### src/rtl/complex_sqrt_seq_if.sv
// Operand/result handshake bundle for the sequential complex square root.
// The producer side drives operands and out_ready; the root block drives the remaining signals.
interface complex_sqrt_seq_if #(
    parameter int WIDTH = 8
);
    logic signed [2*WIDTH-1:0] inReal;
    logic signed [2*WIDTH-1:0] inImag;
    logic                      in_valid;
    logic                      in_ready;
    logic signed [WIDTH:0]     outReal;
    logic signed [WIDTH:0]     outImag;
    logic                      out_valid;
    logic                      out_ready;

    modport master (
        output inReal, inImag, in_valid, out_ready,
        input  in_ready, outReal, outImag, out_valid
    );

    modport slave (
        input  inReal, inImag, in_valid, out_ready,
        output in_ready, outReal, outImag, out_valid
    );
endinterface

### src/rtl/complex_sqrt_seq.sv
// Principal complex square root w = u + jv of z = x + jy using floor integer roots.
// One digit-pair root engine is reused for M = |z|, U = sqrt((M+x)/2) and V = sqrt((M-x)/2).
module complex_sqrt_seq #(
    parameter int WIDTH = 8
) (
    input  logic                clk,
    input  logic                rst,
    complex_sqrt_seq_if.slave   bus,
    output logic                busy
);
    localparam int W2 = 2 * WIDTH;
    localparam int W4 = 4 * WIDTH;
    localparam int RW = W2 + 3;
    localparam int CW = $clog2(W2) + 1;

    typedef enum logic [2:0] {
        IDLE,
        SUMSQ,
        ROOT_M,
        ROOT_U,
        ROOT_V,
        DONE
    } state_t;

    state_t stateReg, stateNext;

    logic signed [W2-1:0]   xReg, yReg;
    logic [W4-1:0]          radReg;
    logic [RW-1:0]          remReg;
    logic [W2-1:0]          rootReg;
    logic [W2-1:0]          mReg;
    logic [WIDTH-1:0]       uReg;
    logic [CW-1:0]          cntReg;
    logic signed [WIDTH:0]  outRealReg, outImagReg;

    logic signed [W4-1:0]   sqX, sqY;
    logic [W4-1:0]          sumSq;
    logic [RW-1:0]          remShift, trial, remStep;
    logic [W2-1:0]          rootStep;
    logic                   fits;
    logic                   lastStep;
    logic [W2:0]            mPlusX, mMinusX;
    logic [W2-1:0]          radU, radV;
    logic [WIDTH:0]         vExt;

    // Squares are formed in the full 4W-bit signed width so -2^(2W-1) squared stays exact.
    assign sqX   = W4'(xReg) * W4'(xReg);
    assign sqY   = W4'(yReg) * W4'(yReg);
    assign sumSq = $unsigned(sqX) + $unsigned(sqY);

    // One restoring iteration: bring down two radicand bits, try (2*root)*2+1.
    assign remShift = RW'({remReg, radReg[W4-1:W4-2]});
    assign trial    = {1'b0, rootReg, 2'b01};
    assign fits     = (remShift >= trial);
    assign remStep  = fits ? (remShift - trial) : remShift;
    assign rootStep = {rootReg[W2-2:0], fits};

    assign lastStep = ((stateReg == ROOT_M) && (cntReg == CW'(W2 - 1))) ||
                      (((stateReg == ROOT_U) || (stateReg == ROOT_V)) && (cntReg == CW'(WIDTH - 1)));

    // M >= |x|, so both sums are non-negative and the halves fit in 2W bits.
    assign mPlusX  = {1'b0, rootStep} + {xReg[W2-1], xReg};
    assign mMinusX = {1'b0, mReg} - {xReg[W2-1], xReg};
    assign radU    = W2'(mPlusX >> 1);
    assign radV    = W2'(mMinusX >> 1);
    assign vExt    = {1'b0, rootStep[WIDTH-1:0]};

    always_ff @(posedge clk or posedge rst) begin
        if (rst) begin
            stateReg <= IDLE;
        end else begin
            stateReg <= stateNext;
        end
    end

    always_comb begin
        stateNext     = stateReg;
        bus.in_ready  = 1'b0;
        bus.out_valid = 1'b0;
        busy          = 1'b1;
        case (stateReg)
            IDLE: begin
                bus.in_ready = 1'b1;
                busy         = 1'b0;
                if (bus.in_valid) stateNext = SUMSQ;
            end
            SUMSQ:  stateNext = ROOT_M;
            ROOT_M: if (lastStep) stateNext = ROOT_U;
            ROOT_U: if (lastStep) stateNext = ROOT_V;
            ROOT_V: if (lastStep) stateNext = DONE;
            DONE: begin
                bus.out_valid = 1'b1;
                if (bus.out_ready) stateNext = IDLE;
            end
            default: stateNext = IDLE;
        endcase
    end

    always_ff @(posedge clk or posedge rst) begin
        if (rst) begin
            xReg       <= '0;
            yReg       <= '0;
            radReg     <= '0;
            remReg     <= '0;
            rootReg    <= '0;
            mReg       <= '0;
            uReg       <= '0;
            cntReg     <= '0;
            outRealReg <= '0;
            outImagReg <= '0;
        end else begin
            case (stateReg)
                IDLE: begin
                    if (bus.in_valid) begin
                        xReg <= bus.inReal;
                        yReg <= bus.inImag;
                    end
                end
                SUMSQ: begin
                    radReg  <= sumSq;
                    remReg  <= '0;
                    rootReg <= '0;
                    cntReg  <= '0;
                end
                ROOT_M, ROOT_U, ROOT_V: begin
                    if (lastStep) begin
                        remReg  <= '0;
                        rootReg <= '0;
                        cntReg  <= '0;
                        // Next radicand is left-aligned so the engine always consumes from the top.
                        if (stateReg == ROOT_M) begin
                            mReg   <= rootStep;
                            radReg <= {radU, {W2{1'b0}}};
                        end else if (stateReg == ROOT_U) begin
                            uReg   <= rootStep[WIDTH-1:0];
                            radReg <= {radV, {W2{1'b0}}};
                        end else begin
                            outRealReg <= {1'b0, uReg};
                            outImagReg <= yReg[W2-1] ? -vExt : vExt;
                        end
                    end else begin
                        remReg  <= remStep;
                        rootReg <= rootStep;
                        radReg  <= radReg << 2;
                        cntReg  <= cntReg + 1'b1;
                    end
                end
                default: ;
            endcase
        end
    end

    assign bus.outReal = outRealReg;
    assign bus.outImag = outImagReg;
endmodule
### src/flat_wrapper.sv
// flat-port wrapper written by rule: the top's interface ports become plain ports
module complex_sqrt_seq_flat 
#(
    parameter int WIDTH = 8
)
  (clk, rst, busy, bus_inReal, bus_inImag, bus_in_valid, bus_out_ready, bus_in_ready, bus_outReal, bus_outImag, bus_out_valid);
  complex_sqrt_seq_if #(.WIDTH(WIDTH)) bus_i ();
  input  logic clk;
  input  logic rst;
  output logic busy;
  input wire logic [$bits(bus_i.inReal)-1:0] bus_inReal;
  input wire logic [$bits(bus_i.inImag)-1:0] bus_inImag;
  input wire logic [$bits(bus_i.in_valid)-1:0] bus_in_valid;
  input wire logic [$bits(bus_i.out_ready)-1:0] bus_out_ready;
  output wire logic [$bits(bus_i.in_ready)-1:0] bus_in_ready;
  output wire logic [$bits(bus_i.outReal)-1:0] bus_outReal;
  output wire logic [$bits(bus_i.outImag)-1:0] bus_outImag;
  output wire logic [$bits(bus_i.out_valid)-1:0] bus_out_valid;
  assign bus_i.inReal = bus_inReal;
  assign bus_i.inImag = bus_inImag;
  assign bus_i.in_valid = bus_in_valid;
  assign bus_i.out_ready = bus_out_ready;
  assign bus_in_ready = bus_i.in_ready;
  assign bus_outReal = bus_i.outReal;
  assign bus_outImag = bus_i.outImag;
  assign bus_out_valid = bus_i.out_valid;
  complex_sqrt_seq #(.WIDTH(WIDTH)) u_core (.clk(clk), .rst(rst), .bus(bus_i), .busy(busy));
endmodule
### config.mk
export PLATFORM = asap7
export DESIGN_NAME = complex_sqrt_seq_flat
export DESIGN_NICKNAME = d
export VERILOG_FILES = /design/src/rtl/complex_sqrt_seq_if.sv /design/src/rtl/complex_sqrt_seq.sv /design/src/flat_wrapper.sv
export SDC_FILE = /design/constraint.sdc
export NUM_CORES = 2
export LEC_CHECK = 0
export BUFFER_PORTS_ARGS = -buffer_cell BUFx2_ASAP7_75t_R
export CAP_MARGIN = 25
export CELL_PAD_IN_SITES_DETAIL_PLACEMENT = 1
export CELL_PAD_IN_SITES_GLOBAL_PLACEMENT = 1
export CORE_MARGIN = 2.5
export CORE_UTILIZATION = 52
export CORNER = BC
export CTS_CLUSTER_DIAMETER = 30
export DETAILED_ROUTE_END_ITERATION = 10
export PLACE_DENSITY = 0.85
export SLEW_MARGIN = 20
export SYNTH_ARGS = -nofsm -noshare
export SYNTH_HDL_FRONTEND = slang
export SYNTH_SLANG_ARGS = --single-unit
### constraint.sdc
# times in ps, capacitances in fF
create_clock -name clk -period 940 [get_ports clk]
set_input_delay 94 -clock clk [delete_from_list [all_inputs] [get_ports clk]]
set_output_delay 94 -clock clk [all_outputs]
set_load 0.5 [all_outputs]
==> run_results.csv <==
group,metric,value,unit
outcome,outcome,"completed",
drt,vias,26359,
synth,synth_cell_type_count,47,
place,numPortBuffers,55,
clocking,cts_tree,"built",
cells_and_area,drive_above_1_share,33.8,%
flow_run,cap_violations,0,
global_routing,grtUsageTotal,10.9,%
cells_and_area,area_delta_synth_final,4.72,%
worst_setup_path,critPathRequiredTime,985,ps
drt,via_per_inst,7.47,
drt,routed-wl-m4,955,um
synth,seq_area_frac_synth,14.6,%
sta,rsz0062_at_grt,"false",
place,hpwlAfterDp,7300,um
clocking,cts-htree-levels,4,
global_routing,grt_util_m4,2.24,%
drt,drc,0,
synth,synthAdderAreaFrac,26.4,%
global_routing,grt_busiest_layer,"M3",
place,place_congestion,0.605,
worst_setup_path,cp-start-kind,"flip-flop",
cells_and_area,antennaDiodeCount,0,
floorplan,pin_count,57,
sta,fin_setup_tns,0,ps
floorplan,start_util,52.6,%
global_routing,use_m2,23.5,%
clocking,hold_buffers,0,
worst_setup_path,reg2reg_setup_slack,63,ps
clocking,cts_sinks,146,
clocking,clk_pin_slew,12,ps
sta,max_slew_margin,45.5,%
floorplan,row_count,99,
synth,yosys_most_used_dff,"DFFASRHQNx1",
synth,netlist_instances,3166,
drt,wire_per_inst,2.60,um
clocking,cts_root_buf,"BUFx8",
floorplan,coreArea,719,um^2
floorplan,fp.dieH,32.0,um
global_routing,grt_remaining_overflow,0,
floorplan,die_w,32.0,um
clocking,postCtsSetupRepairBufs,0,
clocking,post_cts_resized,0,
sta,slew_viol_final,0,
synth,ys_warn_count,1,
synth,syn-mean-instance-area,0.119,um^2
synth,synthSimpleGateAreaFrac,15.5,%
synth,syn-cell-area,378,um^2
drt,drt-initial-drc-count,578,
global_routing,grt_pass1_wl,14400,um
worst_setup_path,r2r_start,"u_core.xReg[7]$_DFFE_PP0P_",
sta,min_period,877,ps
worst_hold_path,hold_path.class,"flip-flop to flip-flop",
sta,fmax,1140,MHz
worst_setup_path,worstReg2RegEnd,"u_core.radReg[30]$_DFFE_PP0P_",
global_routing,grt_pass1_vias,26289,
worst_setup_path,cp-startpoint,"u_core.xReg[7]$_DFFE_PP0P_",
worst_setup_path,crit_fanout,15,
clocking,cts_buffer_depth,2,
sta,period_share,93.3,%
cells_and_area,fillers,5199,
sta,setup_viol,0,
drt,ant_nets,0,
cells_and_area,seqCellArea,55.3,um^2
place,place_ws,80.4,ps
sta,setup_ws,63.0,ps
synth,synth_comb_area_leader,"adder cells",
synth,synth_seq_cells,146,
worst_hold_path,hold_path_depth,1,
cells_and_area,multi_input_area,276,um^2
worst_setup_path,rr_worst_depth,27,
cells_and_area,nets,3699,
sta,tightest_slew,174,ps
sta,whs,38.1,ps
drt,wl_m3,5090,um
worst_setup_path,crit_type,"flip-flop to flip-flop",
floorplan,die_area,0.00102,mm^2
clocking,numCtsBuffers,17,
worst_hold_path,min_from,"u_core.radReg[1]$_DFFE_PP0P_",
synth,synth_compound_area_share,14.0,%
global_routing,grt_max_degree,91,
drt,drt_wl_total,9170,um
sta,hold_viol,0,
worst_setup_path,crit_path_end_kind,"flip-flop",
global_routing,use_m3,24.9,%
worst_setup_path,crit_arrival,922,ps
drt,drt-pass1-iter-count,5,
synth,synth-xor-area-share,17.2,%
worst_hold_path,holdPathEnd,"u_core.radReg[1]$_DFFE_PP0P_",
clocking,worstSkewPairLatency,66,ps
sta,fin_skew,8.69,ps
drt,m2_length,2970,um
synth,async_flop_share,100,%
layer usage:
metal / vias up / share of wire [%]
M5: 2 / 1.7
M7: - / 0.022
M2: 15817 / 32
M4: 125 / 10
M6: 2 / 0
M1: 8803 / -
M3: 1610 / 56
flip-flops by register name, indices dropped and copies added (netlist names):
register / count
u_core.radReg: 32
u_core.remReg: 17
u_core.mReg: 16
u_core.rootReg: 16
u_core.xReg: 16
u_core.yReg: 16
u_core.bus.outImag: 9
u_core.bus.outReal: 8
u_core.uReg: 8
u_core.cntReg: 5
u_core.stateReg: 3
cell families after synthesis:
kind of cell               Yosys count
xor gates and xnor gates           404
and+or+nand+nor                    664
AOI/OAI and AO/OA                  475
DFF                                146
adders and majority gates          539
buffers and inverters              936
other                                2
critical path, cell delays in order (launching register included):
cell and delay [ps]:
DFFASRHQNx1 89, INVx1 42, OA211x2 42, NOR2x1 22
OR3x1 19, NAND2x1 9, FAx1 51, FAx1 59
FAx1 38, INVx1 15, FAx1 38, INVx1 13
FAx1 30, INVx1 17, FAx1 33, INVx1 14
FAx1 79, OR2x2 34, OA21x2 14, AO221x1 25
OR4x1 28, AO21x1 22, AO21x1 20, OA21x2 19
XOR2x1 17, OA21x2 18, OA211x2 28, AOI221x1 11
worst max-delay path by stage:
stage	slack (ps)	end
5_1_grt	39	u_core.radReg[30]$_DFFE_PP0P_
3_5_place_dp	80	u_core.radReg[30]$_DFFE_PP0P_
3_3_place_gp	100	u_core.radReg[30]$_DFFE_PP0P_
6_report	63	u_core.radReg[30]$_DFFE_PP0P_
2_1_floorplan	129	u_core.radReg[30]$_DFFE_PP0P_
4_1_cts	81	u_core.radReg[30]$_DFFE_PP0P_
cell usage after synthesis (8+ instances only):
| library cell | n | area share, % |
|---|---|---|
| AO32x1 | 36 | 1.1 |
| AO21x1 | 114 | 2.6 |
| OR3x1 | 54 | 1.3 |
| DFFASRHQNx1 | 146 | 15 |
| OR2x2 | 86 | 2.0 |
| XNOR2x2 | 284 | 12 |
| OR4x1 | 8 | 0.22 |
| AND3x1 | 35 | 0.81 |
| NAND2x1 | 120 | 2.8 |
| NOR2x1 | 225 | 5.2 |
| AO22x1 | 11 | 0.38 |
| INVx1 | 764 | 8.8 |
| AOI21x1 | 32 | 0.99 |
| BUFx2 | 163 | 3.1 |
| OA21x2 | 143 | 3.9 |
| AO221x1 | 23 | 0.89 |
| AND2x2 | 126 | 2.9 |
| OAI21x1 | 22 | 0.68 |
| OA211x2 | 48 | 1.5 |
| XOR2x2 | 114 | 4.8 |
| FAx1 | 396 | 21 |
| OA22x2 | 11 | 0.42 |
| OAI22x1 | 10 | 0.39 |
| MAJx2 | 143 | 5.0 |
layout make-up:
type / count / area share (%)
clock buffer: 17 / 1.34
clock inverter: 15 / 0.718
inverter: 768 / 8.51
multi-input combinational: 2082 / 69.8
sequential: 146 / 14.0
tap: 248 / 1.83
tie: 147 / 1.62
timing repair buffer: 105 / 2.18
metrics by stage:
stage	instances	utilization, %	cell area, um^2
floorplan	3311	-	384
global placement	3496	53.9	388
detailed placement	3496	53.9	388
CTS	3528	55.1	396
global route	3528	55.1	396
finish	3528	55.1	396
placed cells by master, fill, tap and decap left out, types with 55 or more instances in the layout:
cell,n
INVx1,763
FAx1,396
XNOR2x2,284
NOR2x1,225
DFFASRHQNx1,146
TIEHIx1,146
OA21x2,143
MAJx2,143
AND2x2,126
NAND2x1,120
AO21x1,114
XOR2x2,114
OR2x2,86
BUFx2,55
Power is not shown: default switching activity piles up to over one toggle a cycle in this logic, so the estimate is an artifact.
